==> src/rtl/usb_pkg.sv <==
// Shared types and defaults for the USB page read/write sequencer.
package usb_pkg;

  localparam logic [3:0]  USB_ADDR_ENDP = 4'd4;
  localparam logic [3:0]  USB_DATA_ENDP = 4'd8;
  localparam int unsigned USB_DATA_W    = 64;
  localparam int unsigned USB_WDOG_W    = 16;

  typedef enum logic [2:0] {
    IDLE,
    ADDR_OUT,
    DATA_OUT,
    DATA_IN,
    FINISH
  } rw_state_t;

  typedef struct packed {
    logic done;
    logic success;
    logic failure;
  } xact_result_t;

  // An engine reporting both success and failure is treated as a failure.
  function automatic logic xact_ok(input xact_result_t r);
    return r.done & r.success & ~r.failure;
  endfunction

  function automatic logic xact_fail(input xact_result_t r);
    return r.done & ~xact_ok(r);
  endfunction

endpackage

==> src/rtl/usb_phase_timer.sv <==
// Per-phase watchdog and retry counters for the read/write sequencer.
module usb_phase_timer
  import usb_pkg::*;
#(
  parameter logic [USB_WDOG_W-1:0] WDOG_CYCLES = 16'd50000,
  parameter int unsigned           MAX_RETRY   = 2
) (
  input  logic clock,
  input  logic reset_n,
  input  logic wdog_clr,
  input  logic wdog_inc,
  input  logic retry_clr,
  input  logic retry_inc,
  output logic wdog_expired_c,
  output logic retry_left_c
);

  localparam int unsigned RETRY_W = (MAX_RETRY < 1) ? 1 : $clog2(MAX_RETRY + 1);

  logic [USB_WDOG_W-1:0] wdog_cnt_q, wdog_cnt_d;
  logic [RETRY_W-1:0]    retry_cnt_q, retry_cnt_d;

  // Clear has priority so a new attempt always starts counting from zero.
  always_comb begin
    wdog_cnt_d  = wdog_cnt_q;
    retry_cnt_d = retry_cnt_q;
    if (wdog_clr) begin
      wdog_cnt_d = '0;
    end else if (wdog_inc) begin
      wdog_cnt_d = wdog_cnt_q + USB_WDOG_W'(1);
    end
    if (retry_clr) begin
      retry_cnt_d = '0;
    end else if (retry_inc) begin
      retry_cnt_d = retry_cnt_q + RETRY_W'(1);
    end
  end

  always_ff @(posedge clock or negedge reset_n) begin
    if (!reset_n) begin
      wdog_cnt_q  <= '0;
      retry_cnt_q <= '0;
    end else begin
      wdog_cnt_q  <= wdog_cnt_d;
      retry_cnt_q <= retry_cnt_d;
    end
  end

  assign wdog_expired_c = (wdog_cnt_q == (WDOG_CYCLES - USB_WDOG_W'(1)));
  assign retry_left_c   = (retry_cnt_q < RETRY_W'(MAX_RETRY));

endmodule

==> src/rtl/usb_rw_sequencer.sv <==
// Turns one page read/write request into an address OUT followed by a data OUT or IN,
// with per-phase retries and a watchdog.
module usb_rw_sequencer
  import usb_pkg::*;
#(
  parameter logic [3:0]            ADDR_ENDP   = USB_ADDR_ENDP,
  parameter logic [3:0]            DATA_ENDP   = USB_DATA_ENDP,
  parameter int unsigned           MAX_RETRY   = 2,
  parameter logic [USB_WDOG_W-1:0] WDOG_CYCLES = 16'd50000
) (
  input  logic        clock,
  input  logic        reset_n,
  input  logic        read_req,
  input  logic        write_req,
  input  logic [15:0] mempage,
  input  logic [63:0] wr_data,
  output logic [63:0] rd_data,
  output logic        busy,
  output logic        done,
  output logic        success,
  output logic        failure,
  output logic [3:0]  endp,
  output logic [63:0] payload,
  output logic        out_start,
  input  logic        out_done,
  input  logic        out_success,
  input  logic        out_failure,
  output logic        in_start,
  input  logic        in_done,
  input  logic        in_success,
  input  logic        in_failure,
  input  logic [63:0] in_data
);

  rw_state_t             state_q, state_d;
  logic                  is_read_q, is_read_d;
  logic [USB_DATA_W-1:0] wdata_q, wdata_d;
  logic [USB_DATA_W-1:0] rd_data_q, rd_data_d;
  logic [USB_DATA_W-1:0] payload_q, payload_d;
  logic [3:0]            endp_q, endp_d;
  logic                  busy_q, busy_d;
  logic                  done_q, done_d;
  logic                  success_q, success_d;
  logic                  failure_q, failure_d;
  logic                  out_start_q, out_start_d;
  logic                  in_start_q, in_start_d;

  logic                  wdog_clr, retry_clr, retry_inc;
  logic                  wdog_expired_c, retry_left_c;
  logic                  fin, fin_ok;
  xact_result_t          res;

  usb_phase_timer #(
    .WDOG_CYCLES (WDOG_CYCLES),
    .MAX_RETRY   (MAX_RETRY)
  ) u_timer (
    .clock          (clock),
    .reset_n        (reset_n),
    .wdog_clr       (wdog_clr),
    .wdog_inc       (busy_q),
    .retry_clr      (retry_clr),
    .retry_inc      (retry_inc),
    .wdog_expired_c (wdog_expired_c),
    .retry_left_c   (retry_left_c)
  );

  // Next-state and registered-output logic; only the active engine's result is looked at.
  always_comb begin
    state_d     = state_q;
    is_read_d   = is_read_q;
    wdata_d     = wdata_q;
    rd_data_d   = rd_data_q;
    payload_d   = payload_q;
    endp_d      = endp_q;
    busy_d      = busy_q;
    done_d      = 1'b0;
    success_d   = 1'b0;
    failure_d   = 1'b0;
    out_start_d = 1'b0;
    in_start_d  = 1'b0;
    wdog_clr    = 1'b0;
    retry_clr   = 1'b0;
    retry_inc   = 1'b0;
    fin         = 1'b0;
    fin_ok      = 1'b0;
    res         = (state_q == DATA_IN) ? '{in_done, in_success, in_failure}
                                       : '{out_done, out_success, out_failure};

    unique case (state_q)
      IDLE: begin
        if (read_req && write_req) begin
          done_d    = 1'b1;
          failure_d = 1'b1;
        end else if (read_req || write_req) begin
          state_d     = ADDR_OUT;
          is_read_d   = read_req;
          wdata_d     = wr_data;
          payload_d   = USB_DATA_W'(mempage);
          endp_d      = ADDR_ENDP;
          busy_d      = 1'b1;
          out_start_d = 1'b1;
          wdog_clr    = 1'b1;
          retry_clr   = 1'b1;
        end
      end

      ADDR_OUT, DATA_OUT, DATA_IN: begin
        if (xact_ok(res)) begin
          if (state_q == ADDR_OUT) begin
            endp_d    = DATA_ENDP;
            wdog_clr  = 1'b1;
            retry_clr = 1'b1;
            if (is_read_q) begin
              state_d    = DATA_IN;
              payload_d  = '0;
              in_start_d = 1'b1;
            end else begin
              state_d     = DATA_OUT;
              payload_d   = wdata_q;
              out_start_d = 1'b1;
            end
          end else begin
            if (state_q == DATA_IN) begin
              rd_data_d = in_data;
            end
            fin    = 1'b1;
            fin_ok = 1'b1;
          end
        end else if (xact_fail(res)) begin
          if (retry_left_c) begin
            retry_inc = 1'b1;
            wdog_clr  = 1'b1;
            if (state_q == DATA_IN) begin
              in_start_d = 1'b1;
            end else begin
              out_start_d = 1'b1;
            end
          end else begin
            fin = 1'b1;
          end
        end else if (wdog_expired_c) begin
          fin = 1'b1;
        end
      end

      FINISH: begin
        state_d = IDLE;
      end

      default: begin
        state_d = IDLE;
      end
    endcase

    if (fin) begin
      state_d   = FINISH;
      busy_d    = 1'b0;
      endp_d    = '0;
      payload_d = '0;
      done_d    = 1'b1;
      success_d = fin_ok;
      failure_d = ~fin_ok;
    end
  end

  always_ff @(posedge clock or negedge reset_n) begin
    if (!reset_n) begin
      state_q     <= IDLE;
      is_read_q   <= 1'b0;
      wdata_q     <= '0;
      rd_data_q   <= '0;
      payload_q   <= '0;
      endp_q      <= '0;
      busy_q      <= 1'b0;
      done_q      <= 1'b0;
      success_q   <= 1'b0;
      failure_q   <= 1'b0;
      out_start_q <= 1'b0;
      in_start_q  <= 1'b0;
    end else begin
      state_q     <= state_d;
      is_read_q   <= is_read_d;
      wdata_q     <= wdata_d;
      rd_data_q   <= rd_data_d;
      payload_q   <= payload_d;
      endp_q      <= endp_d;
      busy_q      <= busy_d;
      done_q      <= done_d;
      success_q   <= success_d;
      failure_q   <= failure_d;
      out_start_q <= out_start_d;
      in_start_q  <= in_start_d;
    end
  end

  assign rd_data   = rd_data_q;
  assign busy      = busy_q;
  assign done      = done_q;
  assign success   = success_q;
  assign failure   = failure_q;
  assign endp      = endp_q;
  assign payload   = payload_q;
  assign out_start = out_start_q;
  assign in_start  = in_start_q;

endmodule

==> config.mk <==
export PLATFORM = asap7
export DESIGN_NAME = usb_rw_sequencer
export DESIGN_NICKNAME = d
export VERILOG_FILES = /design/src/rtl/usb_pkg.sv /design/src/rtl/usb_phase_timer.sv /design/src/rtl/usb_rw_sequencer.sv
export SDC_FILE = /design/constraint.sdc
export NUM_CORES = 1
export LEC_CHECK = 0
export ABC_AREA = 1
export BUFFER_PORTS_ARGS = -buffer_cell BUFx2_ASAP7_75t_R
export CORE_UTILIZATION = 59
export CORNER = BC
export CTS_BUF_LIST = BUFx16f_ASAP7_75t_R
export CTS_CLUSTER_DIAMETER = 20
export DETAILED_ROUTE_END_ITERATION = 10
export PLACE_DENSITY = 0.94
export SYNTH_ARGS = -nofsm -noshare
export SYNTH_HDL_FRONTEND = slang
export SYNTH_SLANG_ARGS = --single-unit
==> constraint.sdc <==
# times in ps, capacitances in fF
create_clock -name clock -period 571 [get_ports clock]
set_clock_uncertainty 10 [all_clocks]
set_input_delay 57.1 -clock clock [delete_from_list [all_inputs] [get_ports clock]]
set_output_delay 57.1 -clock clock [all_outputs]
set_load 1 [all_outputs]
==> asap7_excerpts/config.mk <==
# Excerpt of asap7/config.mk
# A value set with ?= is a default, which the design's own settings replace.
export DONT_USE_CELLS          = *x1p*_ASAP7* *xp*_ASAP7*
export DONT_USE_CELLS          += SDF* ICG*
export IO_PLACER_H             ?= M4
export IO_PLACER_V             ?= M5
export PLACE_DENSITY ?= 0.60
export MIN_ROUTING_LAYER       ?= M2
export MIN_CLK_ROUTING_LAYER   ?= M4
export MAX_ROUTING_LAYER       ?= M7
==> asap7_excerpts/tech.lef <==
# Excerpt of asap7/lef/asap7_tech_1x_201209.lef
LAYER M2
  TYPE ROUTING ;
  DIRECTION HORIZONTAL ;
  WIDTH 0.018 ;
  PITCH 0.045 0.036 ;
END M2
LAYER M3
  TYPE ROUTING ;
  DIRECTION VERTICAL ;
  PITCH 0.036 ;
  WIDTH 0.018 ;
END M3
LAYER M4
  TYPE ROUTING ;
  DIRECTION HORIZONTAL ;
  PITCH 0.048 ;
  WIDTH 0.024 ;
END M4
LAYER M5
  TYPE ROUTING ;
  DIRECTION VERTICAL ;
  PITCH 0.048 ;
  WIDTH 0.024 ;
END M5
LAYER M6
  TYPE ROUTING ;
  DIRECTION HORIZONTAL ;
  PITCH 0.064 ;
  WIDTH 0.032 ;
END M6
LAYER M7
  TYPE ROUTING ;
  DIRECTION VERTICAL ;
  PITCH 0.064 ;
  WIDTH 0.032 ;
  TYPE ROUTING ;
  DIRECTION VERTICAL ;
END M7
# Excerpt of asap7/lef/asap7sc7p5t_28_R_1x_220121a.lef
SITE asap7sc7p5t
  CLASS CORE ;
  SIZE 0.054 BY 0.270 ;
END asap7sc7p5t
==> asap7_excerpts/setRC.tcl <==
# Excerpt of asap7/setRC.tcl
# kohm/um and fF/um, for estimates until the routed wires are extracted.
set_layer_rc -layer M2 -resistance 4.62311E-02 -capacitance 1.84542E-01
set_layer_rc -layer M3 -resistance 3.63251E-02 -capacitance 1.53955E-01
set_layer_rc -layer M4 -resistance 2.03083E-02 -capacitance 1.89434E-01
set_layer_rc -layer M5 -resistance 1.93005E-02 -capacitance 1.71593E-01
set_layer_rc -layer M6 -resistance 1.18619E-02 -capacitance 1.76146E-01
set_layer_rc -layer M7 -resistance 1.25311E-02 -capacitance 1.47030E-01
set_wire_rc -signal -resistance 3.23151E-02 -capacitance 1.73323E-01
set_wire_rc -clock -resistance 5.13971E-02 -capacitance 1.44549E-01
==> asap7_excerpts/cells.lib <==
/* Excerpt of the cell library that the flow read, with its values unchanged. Cells: for some kinds
   of gate, the type with the most instances after synthesis (run 1). Some cells of the worst setup
   path after synthesis (run 1) are included. Delay tables are given for some arcs of that path.
   Further tables are examples, with their first few index points only. All files have the units and
   conditions of the first. Other cells, attributes and tables are omitted. */
/* asap7/lib/NLDM/asap7sc7p5t_INVBUF_RVT_FF_nldm_220122.lib.gz */
library (asap7sc7p5t_INVBUF_RVT_FF_nldm_211120) {
  delay_model : table_lookup;
  capacitive_load_unit (1,ff);
  leakage_power_unit : "1pW";
  time_unit : "1ps";
  voltage_unit : "1V";
  nom_temperature : 0;
  nom_voltage : 0.77;
  operating_conditions (PVT_0P77V_0C) {
    process : 1;
    temperature : 0;
    voltage : 0.77;
  }
  lu_table_template (delay_template_7x7_x1) {
    variable_1 : input_net_transition;
    variable_2 : total_output_net_capacitance;
  }
  cell (BUFx6f_ASAP7_75t_R) {
    area : 0.1458;
    pin (Y) {
      direction : output;
      function : "A";
      timing () {
        related_pin : "A";
        timing_sense : positive_unate;
        timing_type : combinational;
        cell_fall (delay_template_7x7_x1) {
          index_1 ("5, 10, 20, 40, 80, 160, 320");
          index_2 ("2.88, 5.76, 11.52, 23.04, 46.08, 92.16, 184.32");
          values ( \
            "11.6621, 13.293, 16.0337, 20.8956, 30.1405, 48.369, 84.7359", \
            "13.3651, 14.9841, 17.745, 22.5971, 31.841, 50.0699, 86.4332", \
            "16.4406, 18.0847, 20.795, 25.6444, 34.9128, 53.1437, 89.5148", \
            "20.8547, 22.59, 25.426, 30.38, 39.6808, 57.9089, 94.2168", \
            "27.0463, 28.9333, 31.9833, 37.1106, 46.4456, 64.7215, 101.006", \
            "35.7222, 37.8226, 41.1084, 46.4533, 55.8543, 74.0139, 110.301", \
            "48.2373, 50.5824, 54.2681, 60.1279, 69.7688, 87.9994, 124.265" \
          );
        }
      }
    }
    pin (A) {
      direction : input;
      capacitance : 1.33316;
    }
  }
  cell (INVx1_ASAP7_75t_R) {
    area : 0.04374;
    leakage_power () {
      value : 32.6162;
    }
    pin (Y) {
      direction : output;
      function : "!A";
    }
    pin (A) {
      direction : input;
      capacitance : 0.683716;
    }
  }
}
/* asap7/lib/NLDM/asap7sc7p5t_SIMPLE_RVT_FF_nldm_211120.lib.gz */
library (asap7sc7p5t_SIMPLE_RVT_FF_nldm_250407) {
  lu_table_template (delay_template_7x7) {
    variable_1 : input_net_transition;
    variable_2 : total_output_net_capacitance;
  }
  power_lut_template (power_template_7x7) {
    variable_1 : input_transition_time;
    variable_2 : total_output_net_capacitance;
  }
  cell (NAND2x2_ASAP7_75t_R) {
    area : 0.1458;
    pin (Y) {
      direction : output;
      function : "(!A) + (!B)";
      timing () {
        related_pin : "B";
        timing_sense : negative_unate;
        timing_type : combinational;
        cell_rise (delay_template_7x7) {
          index_1 ("5, 10, 20, 40, 80, 160, 320");
          index_2 ("1.44, 2.88, 5.76, 11.52, 23.04, 46.08, 92.16");
          values ( \
            "6.34255, 8.44249, 12.4331, 20.1678, 35.4578, 65.9191, 126.773", \
            "7.92297, 10.0419, 14.0515, 21.8378, 37.182, 67.673, 128.519", \
            "10.1703, 12.9648, 17.418, 25.23, 40.6147, 71.1516, 132.055", \
            "13.4707, 17.103, 22.9483, 32.1045, 47.5638, 78.1597, 139.102", \
            "18.4065, 23.1983, 30.8732, 42.9056, 61.3501, 92.3147, 153.208", \
            "26.0384, 32.2279, 42.4121, 58.3301, 82.613, 119.963, 181.664", \
            "38.362, 46.5426, 59.8287, 80.7345, 113.105, 162.384, 237.035" \
          );
        }
      }
    }
    pin (A) {
      direction : input;
      capacitance : 2.09909;
    }
    pin (B) {
      direction : input;
      capacitance : 2.22176;
    }
  }
  cell (NOR2x1_ASAP7_75t_R) {
    area : 0.08748;
    cell_leakage_power : 45.8729;
    leakage_power () {
      value : 45.8729;
    }
    pin (Y) {
      direction : output;
      function : "(!A * !B)";
      internal_power () {
        related_pin : "B";
        rise_power (power_template_7x7) {
          index_1 ("5, 10");
          index_2 ("0.72, 1.44");
          values ( \
            "0.582777, 0.596245", \
            "0.567803, 0.578972" \
          );
        }
      }
    }
    pin (A) {
      direction : input;
      capacitance : 1.08944;
    }
    pin (B) {
      direction : input;
      capacitance : 1.10419;
    }
  }
}
/* asap7/lib/NLDM/asap7sc7p5t_SEQ_RVT_FF_nldm_220123.lib */
library (asap7sc7p5t_SEQ_RVT_FF_nldm_220123) {
  power_lut_template (passive_power_template_7x1) {
    variable_1 : input_transition_time;
  }
  cell (DFFASRHQNx1_ASAP7_75t_R) {
    area : 0.37908;
    leakage_power () {
      value : 190.671;
    }
    pin (QN) {
      direction : output;
      function : "IQN";
    }
    pin (CLK) {
      direction : input;
      capacitance : 0.503152;
      internal_power () {
        when : "(!D * !RESETN * !SETN * !QN)";
        rise_power (passive_power_template_7x1) {
          index_1 ("5, 10");
          values ( \
            "0.3345, 0.32966" \
          );
        }
      }
    }
    pin (D) {
      direction : input;
      capacitance : 0.623429;
    }
    pin (RESETN) {
      direction : input;
      capacitance : 0.802909;
    }
    pin (SETN) {
      direction : input;
      capacitance : 1.16446;
    }
    ff (IQN,IQNN) {
      clear : "!SETN";
      clocked_on : "CLK";
      next_state : "!D";
      preset : "!RESETN";
    }
  }
}
Cells and area after synthesis (run 1), for the excerpt's cell types

Instances and area:

| library cell                  | count | total area (um^2) |
|---|---|---|
| DFFASRHQNx1                   | 222   | 84.156 |
| INVx1                         | 178   | 7.786 |
| NOR2x1                        | 140   | 12.247 |
| NAND2x2                       | 6     | 0.875 |
| BUFx6f                        | 2     | 0.292 |
| types not in the excerpt (30) | 479   | 48.245 |
| all cells                     | 1027  | 153.600 |

Worst setup path after synthesis (run 1), arc by arc

No wires, ideal clock.

Path type: flip-flop to flip-flop
Launch clock arrival: 0.0 ps

Arc by arc:

| library cell | pins    | transitions | input slew (ps) | fanout | load (fF) | arc delay (ps) |
|---|---|---|---|---|---|---|
| DFFASRHQNx1  | CLK->QN | rise->rise  | 0.0             | 6      | 7.45      | 59.3 |
| INVx3        | A->Y    | rise->fall  | 53.4            | 3      | 4.94      | 14.8 |
| NAND2x2      | B->Y    | fall->rise  | 19.0            | 3      | 3.26      | 13.3 |
| OAI21x1      | A2->Y   | rise->fall  | 22.7            | 1      | 2.04      | 11.8 |
| NAND2x2      | A->Y    | fall->rise  | 15.7            | 5      | 6.39      | 18.1 |
| OAI21x1      | B->Y    | rise->fall  | 25.4            | 3      | 6.01      | 23.2 |
| NAND2x2      | A->Y    | fall->rise  | 33.5            | 2      | 2.32      | 16.8 |
| OAI21x1      | A2->Y   | rise->fall  | 18.2            | 3      | 2.72      | 12.7 |
| BUFx6f       | A->Y    | fall->fall  | 22.8            | 10     | 16.66     | 23.6 |
| BUFx12f      | A->Y    | fall->fall  | 17.9            | 10     | 10.79     | 17.8 |
| OAI21x1      | A2->Y   | fall->rise  | 9.2             | 1      | 0.62      | 8.4 |

Data arrival time: 219.7 ps
Data required time: 545.7 ps
Setup slack: 326.0 ps

==> results.json, run 1 <==
{
  "nFillCells": 1148,
  "die_h_um": 18.1,
  "rows": 59,
  "min_period_ps": 399,
  "reg2reg_slack_ps": 172,
  "synth-main-ff-cell": "DFFASRHQNx1",
  "cts_buffer_depth": 3,
  "seqPwrFrac_pct": 40.0,
  "final.setup.tns_ps": 0,
  "ys_seq_area_share_pct": 54.8,
  "start_util_pct": 59.9,
  "grt_max_degree": 118,
  "pwr-share-comb_pct": 42.5,
  "reg2reg_depth": 7,
  "ys_ff_latch": 222,
  "synth_area_leader_cell": "DFFASRHQNx1",
  "finalHoldViolCount": 0,
  "grt_usage_pct": 11.9,
  "hold_ws_ps": 3.08,
  "io_buffers": 289,
  "cts_tree": "done",
  "first_iter_violations": 323,
  "crit_arrival_ps": 423,
  "cp_max_fo": 40,
  "routabilityCongestion": 0.569,
  "ys_warn_count": 1,
  "fin_util_pct": 73.5,
  "p_sw_share_pct": 38.8,
  "slew_headroom_pct": 16.5,
  "area_growth_pct": 22.7,
  "p_clk_share_pct": 17.5,
  "crit_required_ps": 595,
  "synth_cell_types": 35,
  "p_leak_uw": 0.0880,
  "routed_via_density": 6.62,
  "cts_root_buffer": "BUFx16f",
  "core_area_sq_um": 256,
  "globalRouteOverflowTotal": 0,
  "io_pins": 292,
  "synth_area_leaders": "DFFASRHQNx1, NOR2x1, AO21x1, INVx1, OAI21x1",
  "synth_top_area_share_pct": 54.8,
  "drive_above_1_share_pct": 22.9,
  "htree_levels": 1,
  "cts.sinks": 222,
  "reg2reg_from": "state_q[1]",
  "postLayoutCellArea_sq_um": 188,
  "worstSetupPathType": "reg -> reg",
  "cts.repair.resized": 0,
  "synthArstFlopShare_pct": 100,
  "drc": 0,
  "status": "complete, no violations",
  "die_width_um": 18.1,
  "startpoint_type": "register",
  "n_antenna_cell": 0,
  "avgRoutedWirePerCell_um": 2.01,
  "drt_pass1_iterations": 4,
  "clock_latency_ps": 52,
  "cts_inserted_buffers": 13,
  "dpl.hpwl_mm": 2.46,
  "cts_setup_buffers": 0,
  "cts.reportedPaths.clkPinSlew_ps": 13,
  "synth_common_cells": "DFFASRHQNx1, INVx1, NOR2x1, AO21x1, OAI21x1",
  "cellPowerDensity_nw_per_um2": 12700,
  "setup_viol": 0,
  "switchingPower_uw": 932,
  "max_freq_mhz": 2510,
  "regArea_sq_um": 84.2,
  "wirelength_mm": 3.28,
  "multi_input_area_sq_um": 56.0,
  "internal_power_uw": 1470,
  "report.final.slew_viol_count": 0,
  "maxCapViolCount": 0,
  "ant_nets": 0,
  "synth.most_common_cell": "DFFASRHQNx1",
  "period_share_pct": 69.8,
  "syn_avg_cell_area_sq_um": 0.150,
  "grt_pass1_wl_mm": 5.14,
  "worstMarginPinSlew_ps": 267,
  "die-area_sq_um": 329,
  "nets": 1659,
  "netlist_instances": 1027,
  "ir_worst_vdd_mv": 6.19,
  "r2r-end": "payload[44]",
  "grt_pass1_vias": 10100,
  "placed_area_sq_um": 184,
  "endpoint_kind": "register",
  "hp-class": "in -> async",
  "grt_setup_unrepaired": "false",
  "num_vias": 10800,
  "syn_area_sq_um": 154,
  "ctsHoldBuffers": 0
}
state kept, by name, indices dropped and copies added (netlist names), 2 cells and up:
register,cells
payload,64
u_timer.wdog_cnt_q,16
rd_data,64
state_q,3
u_timer.retry_cnt_q,2
wdata_q,64
endp,2
cells by family (layout without fill, tap and decap cells):
group / count (synthesis) / count (layout) / synth area share [%]
other: 2 / 224 / 0.0570
AO/OA/AOI/OAI: 241 / 241 / 16.2
buffers and inverters: 240 / 502 / 8.74
flip-flops: 222 / 222 / 54.8
AND/OR/NAND/NOR: 317 / 317 / 19.7
XOR/XNOR: 5 / 5 / 0.522
how the worst max path moves through the flow:
stage | from | endpoint | slack, ps | cells after the start
detailed placement | state_q[1] | payload[7] | 184 | 8
finish | state_q[1] | payload[44] | 172 | 7
global route | state_q[1] | payload[1] | 166 | 8
global placement | state_q[1] | payload[4] | 191 | 8
floorplan | state_q[0] | payload[23] | 326 | 10
CTS | state_q[1] | payload[2] | 180 | 8
metrics by stage:
step                power [uW]  setup WS, ps  instances
floorplan                 1780           326       1249
global placement          1960           191       1607
detailed placement        1990           184       1608
CTS                       2400           180       1629
global route              2470           166       1629
finish                    2400           172       1629
layout make-up:
class	instances	share of cell area [%]
clock inverters	8	0.410
tie cells	224	5.20
flip-flops and latches	222	44.7
well taps	118	1.83
repair buffers	299	11.7
clock buffers	13	2.21
inverters	182	4.26
multi-input cells	563	29.7
critical path, cell delays in order (launching register included):
cell and delay (ps):
DFFASRHQNx1 67, AND3x1 55, AND2x2 67, INVx1 19, BUFx3 47, OAI21x1 19, BUFx3 36, OAI21x1 22
layout by cell type (no fill, tap or decap), types with 2 or more instances in the layout:
cell type      n
AND3x1        26
XOR2x2         3
OA21x2         2
XNOR2x2        2
INVx1        181
BUFx6f         2
INVx3          2
NAND3x1       21
OR3x1         48
TIELOx1        2
AO21x1       135
AND2x2         6
BUFx16f       13
NAND2x1       56
NAND2x2        6
DFFASRHQNx1  222
AOI21x1       22
BUFx2        288
AND4x1         6
AOI211x1       3
AOI22x1       16
OAI21x1       61
NOR2x1       140
NOR2x2         2
BUFx3          8
INVx2          5
TIEHIx1      222
power by group through the flow:
stage | Sequential [uW] | Clock, uW | Combinational, uW
after floorplan | 953 | 0 | 828
after global placement | 966 | 0 | 993
after CTS | 959 | 423 | 1020
after detailed placement | 971 | 0 | 1010
after global routing | 969 | 437 | 1070
final | 959 | 421 | 1020
routing by layer:
metal  GRT usage (%)  wire [um]
M4              3.06        477
M6                 0          0
M3              24.7       1610
M5              3.90        204
M2              27.4        987
M7                 0          0
(Power assumes the default switching activity.)
==> run 2: changes to the inputs <==
ABC_AREA = 0   (was 1)
CORE_UTILIZATION = 49   (was 59)
PLACE_DENSITY = 0.86   (was 0.94)
clock period = 340 ps   (was 571 ps; I/O delays follow)
==> run 2 against run 1 <==
Synthesized cell count decreased by 13%. Non-clock buffer count increased by 260. Die area is 9.5% higher. Worst hold slack improved by 0.11 ps. Count of clock-buffer cells in the layout did not move. Critical path type unchanged. Clock power up 67%.
==> results.json, run 2 <==
{
  "p_sw_share_pct": 35.8,
  "switchingPower_uw": 1410,
  "dpl.hpwl_mm": 2.32,
  "drt_pass1_iterations": 4,
  "synth.most_common_cell": "DFFASRHQNx1",
  "cp_max_fo": 40,
  "reg2reg_from": "state_q[1]",
  "num_vias": 11500,
  "ctsHoldBuffers": 253,
  "synth_cell_types": 35,
  "synth_common_cells": "DFFASRHQNx1, INVx1, AO21x1, NOR2x1, OAI22x1",
  "max_freq_mhz": 3530,
  "reg2reg_depth": 7,
  "cts_tree": "done",
  "p_leak_uw": 0.0920,
  "cts.reportedPaths.clkPinSlew_ps": 13,
  "cts.sinks": 222,
  "die-area_sq_um": 360,
  "netlist_instances": 898,
  "p_clk_share_pct": 17.8,
  "r2r-end": "payload[12]",
  "nFillCells": 1153,
  "final_common_cell": "BUFx2",
  "seqPwrFrac_pct": 42.1,
  "nets": 1794,
  "finalHoldViolCount": 0,
  "cpPeakStageDelay_ps": 58,
  "cts_setup_buffers": 0,
  "crit_path_cell_trace": "NOR2x1 > AND2x2 > AO21x1 > AO211x2 > NAND2x2 > BUFx6f > OA211x2",
  "hp-class": "in -> reg",
  "placed_cells": 1495,
  "final_cells": 1770,
  "min_to": "wdata_q[13]",
  "syn_area_sq_um": 141,
  "min_period_ps": 283,
  "first_iter_violations": 331,
  "pwr-share-comb_pct": 40.1,
  "synth_top_area_share_pct": 59.6,
  "crit_arrival_ps": 311,
  "rows": 62,
  "routed_via_density": 6.49,
  "grt_max_degree": 99,
  "synth_area_leaders": "DFFASRHQNx1, AO21x1, NOR2x1, OAI22x1, INVx1",
  "internal_power_uw": 2530,
  "cts_buffer_depth": 3,
  "ant_nets": 0,
  "die_h_um": 19.0,
  "report.final.slew_viol_count": 0,
  "ir_worst_vdd_mv": 7.71,
  "syn_avg_cell_area_sq_um": 0.157,
  "multi_input_area_sq_um": 45.9,
  "area_growth_pct": 39.6,
  "ys_ff_latch": 222,
  "die_width_um": 19.0,
  "synth-main-ff-cell": "DFFASRHQNx1",
  "worstHoldPathCells": 4,
  "hold_start": "wr_data[13]",
  "worstSetupPathType": "reg -> reg",
  "avgRoutedWirePerCell_um": 2.00,
  "routabilityCongestion": 0.578,
  "cts_root_buffer": "BUFx16f",
  "cts_inserted_buffers": 13,
  "grt_setup_unrepaired": "false",
  "n_antenna_cell": 0,
  "ys_seq_area_share_pct": 59.6,
  "ys_warn_count": 1,
  "reg2reg_slack_ps": 57,
  "period_share_pct": 83.3,
  "io_buffers": 289,
  "final.setup.tns_ps": 0,
  "drive_above_1_share_pct": 38.2,
  "synthArstFlopShare_pct": 100,
  "grt_pass1_wl_mm": 5.56,
  "worstMarginPinSlew_ps": 145,
  "htree_levels": 1,
  "setup_viol": 0,
  "clock_latency_ps": 53,
  "crit_required_ps": 367,
  "core_area_sq_um": 283,
  "startpoint_type": "register",
  "grt_pass1_vias": 10800,
  "endpoint_kind": "register",
  "io_pins": 292,
  "slew_headroom_pct": 54.8,
  "mostFrequentLayoutCells": "BUFx2, DFFASRHQNx1, TIEHIx1",
  "wirelength_mm": 3.53,
  "status": "complete, no violations",
  "synth_area_leader_cell": "DFFASRHQNx1",
  "critical-path-slowest-cell": "DFFASRHQNx1",
  "drc": 0,
  "globalRouteOverflowTotal": 0,
  "cts.repair.resized": 0,
  "grt_usage_pct": 11.7,
  "maxCapViolCount": 0,
  "start_util_pct": 49.9,
  "regArea_sq_um": 84.2,
  "cellPowerDensity_nw_per_um2": 20000
}
[run 2: cell types whose count changed after synthesis, sizes merged, moves of 18 or more]
| cell | previous run | this run |
|---|---|---|
| OAI22 | 1 | 53 |
| INV | 182 | 164 |
| NAND2 | 62 | 20 |
| OAI21 | 61 | 6 |
| OR3 | 48 | 8 |
| NOR2 | 142 | 112 |
| AND3 | 26 | 51 |
| NAND3 | 22 | 2 |
[run 2: worst max path at each step]
stage                                         to  cells past startpoint                  start  slack, ps
after floorplan           u_timer.wdog_cnt_q[15]                      6  u_timer.wdog_cnt_q[0]         78
after global placement    u_timer.wdog_cnt_q[15]                      6  u_timer.wdog_cnt_q[0]         71
after detailed placement  u_timer.wdog_cnt_q[15]                      6  u_timer.wdog_cnt_q[0]         68
after CTS                 u_timer.wdog_cnt_q[15]                      6                   busy         66
after global routing                 payload[12]                      7             state_q[1]         53
final                                payload[12]                      7             state_q[1]         57
[run 2: power groups by stage]
stage          logic, uW  clock network [uW]  registers, uW
2_1_floorplan       1130                   0           1640
3_3_place_gp        1470                   0           1670
3_5_place_dp        1480                   0           1670
4_1_cts             1560                 708           1650
5_1_grt             1650                 731           1670
6_report            1580                 702           1660
[run 2: metal layers]
metal | up-vias | track usage [%] | wire, um
M5 | 0 | 2.44 | 115
M7 | - | 0 | 0
M3 | 1148 | 24.4 | 1740
M6 | 0 | 0 | 0
M1 | 4145 | - | -
M2 | 6062 | 27.1 | 1130
M4 | 136 | 3.51 | 542
[run 2: cells by family (layout without fill, tap and decap cells)]
group	count (synthesis)	count (layout)	share of synthesized area, %
AO/OA/AOI/OAI	232	232	17.8
other	2	224	0.0619
XOR/XNOR	7	7	0.795
AND/OR/NAND/NOR	217	217	13.8
buffers and inverters	218	744	7.93
flip-flops	222	222	59.6
[run 2: area by class of cell]
type,instances,area share (%)
inverters,164,3.64
clock inverters,8,0.281
clock buffers,13,2.12
tie cells,224,4.97
well taps,124,1.83
flip-flops and latches,222,42.7
repair buffers,559,21.2
multi-input cells,456,23.3
[run 2: through the flow]
step | total power [uW] | hold slack (ps) | cell area [sq um] | utilization, % | setup slack (ps)
global route | 4050 | 0.0473 | 197 | 69.7 | 53.0
detailed placement | 3160 | 28.5 | 174 | 61.5 | 67.8
floorplan | 2770 | 7.10 | 151 | - | 77.5
global placement | 3130 | 28.6 | 174 | 61.5 | 71.0
finish | 3940 | 3.19 | 197 | 69.7 | 56.8
CTS | 3920 | 0.178 | 197 | 69.6 | 66.0
[run 2: worst max-delay path: cells and delay by family, from the launching register on]
| kind | cells | cell delay, ps |
|---|---|---|
| AND/OR/NAND/NOR | 3 | 65 |
| flip-flops | 1 | 58 |
| buffers and inverters | 1 | 26 |
| AO/OA/AOI/OAI | 3 | 85 |
==> run 3: changes to the inputs <==
clock period = 230 ps   (was 340 ps; I/O delays follow)
==> run 3 against run 2 <==
Sequential cell count unchanged. Final area increased by 8.2%. Worst hold slack got worse by 1.3 ps. Global-route usage increased by 1.4 points. Non-clock buffer count increased by 199. Fmax increased by 25%. Setup slack got worse by 54 ps. Clock power increased by 47%. Count of clock-buffer cells in the layout unchanged. Final cell count increased by 11%. Via count increased by 11%.
==> results.json, run 3 (synthesized netlist as in run 2, its figures left out) <==
{
  "reg2reg_depth": 6,
  "min_period_ps": 227,
  "cts.sinks": 222,
  "final_common_cell": "BUFx2",
  "p_leak_uw": 0.106,
  "mostFrequentLayoutCells": "BUFx2, DFFASRHQNx1, TIEHIx1",
  "io_buffers": 289,
  "final.setup.tns_ps": 0,
  "num_vias": 12800,
  "seqPwrFrac_pct": 38.8,
  "slew_headroom_pct": 66.0,
  "reg2reg_from": "u_timer.wdog_cnt_q[9]",
  "grt_usage_pct": 13.0,
  "nFillCells": 1031,
  "io_pins": 292,
  "worstHoldPathCells": 4,
  "endpoint_kind": "register",
  "hold_start": "in_data[25]",
  "worstSetupPathType": "reg -> reg",
  "period_share_pct": 98.9,
  "multi_input_area_sq_um": 46.3,
  "r2r-end": "payload[14]",
  "switchingPower_uw": 2260,
  "cpLargestDelayFamily": "simple AND/OR/NAND/NOR gates",
  "final_cells": 1969,
  "wirelength_mm": 4.28,
  "p_sw_share_pct": 35.6,
  "routed_via_density": 6.48,
  "dpl.hpwl_mm": 2.51,
  "min_to": "rd_data[25]",
  "core_area_sq_um": 283,
  "fin_util_pct": 75.4,
  "cts_buffer_depth": 3,
  "first_iter_violations": 428,
  "cellPowerDensity_nw_per_um2": 29800,
  "finalHoldViolCount": 0,
  "drt_pass1_iterations": 4,
  "grt_max_degree": 46,
  "preCtsSetupSlack_ps": -7.62,
  "regArea_sq_um": 84.2,
  "setup_viol": 0,
  "routabilityCongestion": 0.588,
  "pwr-share-comb_pct": 45.0,
  "avgRoutedWirePerCell_um": 2.17,
  "grt_setup_unrepaired": "true",
  "critPathBufInv": 0,
  "worstMarginPinSlew_ps": 109,
  "grt_pass1_vias": 11600,
  "placed_cells": 1544,
  "ant_nets": 0,
  "crit_start": "u_timer.wdog_cnt_q[9]",
  "area_growth_pct": 51.0,
  "cts_inserted_buffers": 13,
  "startpoint_type": "register",
  "n_antenna_cell": 0,
  "start_util_pct": 49.9,
  "internal_power_uw": 4090,
  "globalRouteOverflowTotal": 0,
  "cts_tree": "done",
  "die-area_sq_um": 360,
  "drc": 0,
  "crit_path_cell_trace": "OR2x2 > OR4x1 > OR4x1 > AO21x2 > OR3x1 > OA211x2",
  "crit_required_ps": 267,
  "cpMostUsedCell": "OR4x1",
  "nets": 1995,
  "maxCapViolCount": 0,
  "cts_root_buffer": "BUFx16f",
  "drive_above_1_share_pct": 44.9,
  "crit_arrival_ps": 264,
  "max_freq_mhz": 4400,
  "hp-class": "in -> reg",
  "status": "complete, no violations",
  "cp_max_fo": 7,
  "grt_pass1_wl_mm": 6.10,
  "critical-path-slowest-cell": "DFFASRHQNx1",
  "die_width_um": 19.0,
  "rows": 62,
  "setup_ws_ps": 2.62,
  "cpPeakStageDelay_ps": 43,
  "ir_worst_vdd_mv": 11.9,
  "p_clk_share_pct": 16.2,
  "report.final.slew_viol_count": 0,
  "die_h_um": 19.0,
  "clock_latency_ps": 53,
  "cts.reportedPaths.clkPinSlew_ps": 13,
  "reg2reg_slack_ps": 3,
  "htree_levels": 1
}
==> run 3: cell types whose count changed in the layout (fill, tap and decap cells not counted), sizes merged <==
cell  before  now
AND4       3    4
BUF      572  771
INV      172  170
OR3        8    9
==> run 3: metrics by stage <==
stage          cell area, sq um  power [uW]  hold WS (ps)
6_report                    213        6350          1.86
5_1_grt                     213        6510         0.747
4_1_cts                     207        6210         -20.5
3_5_place_dp                179        4830          22.4
3_3_place_gp                179        4790          21.9
2_1_floorplan               151        4100         -3.90
==> run 3: final cells by class <==
type,count,share of cell area (%)
Inverter,164,3.36
Clock inverter,6,0.178
Tie cell,224,4.59
Tap cell,124,1.70
Timing Repair Buffer,758,27.0
Multi-Input combinational cell,458,21.7
Sequential cell,222,39.5
Clock buffer,13,1.96
==> run 3: power by group through the flow <==
stage	clock network (uW)	registers, uW	logic, uW
3_3_place_gp	0	2460	2320
2_1_floorplan	0	2420	1680
4_1_cts	1030	2450	2740
6_report	1030	2470	2860
5_1_grt	1070	2490	2950
3_5_place_dp	0	2480	2360
==> run 3: repair_timing <==
action	CTS	global route
gates cloned	1	1
resized for setup	2	4
setup buffers	6	0
hold buffers	316	82
hold endpoints to repair	171	74
pin swaps	2	4
setup endpoints to repair	21	65
==> run 3: worst register-to-register path, delay by kind of cell, from the launching register on <==
family,cells,stage delay [ps]
and+or+nand+nor,4,110
DFF,1,43
AOI/OAI and AO/OA,2,60
==> run 3: worst max-delay path by stage <==
stage                                         to  slack [ps]  cells after the start
after floorplan           u_timer.wdog_cnt_q[15]         -29                      6
after global placement    u_timer.wdog_cnt_q[15]          -6                      6
after detailed placement  u_timer.wdog_cnt_q[15]          -8                      6
after CTS                                failure         0.7                      7
after global routing      u_timer.wdog_cnt_q[15]          -1                      6
final                                payload[14]           3                      6
==> run 3: per-layer routing <==
metal  share of wire (%)  GRT usage, %  vias up  routed length, um
M7                     0             0        -                  0
M6                     0             0        0                  0
M5                   4.7          3.62        2                203
M4                    16          3.84      192                678
M3                    51          27.5     1372               2190
M2                    28          29.0     6648               1210
M1                     -             -     4550                  -
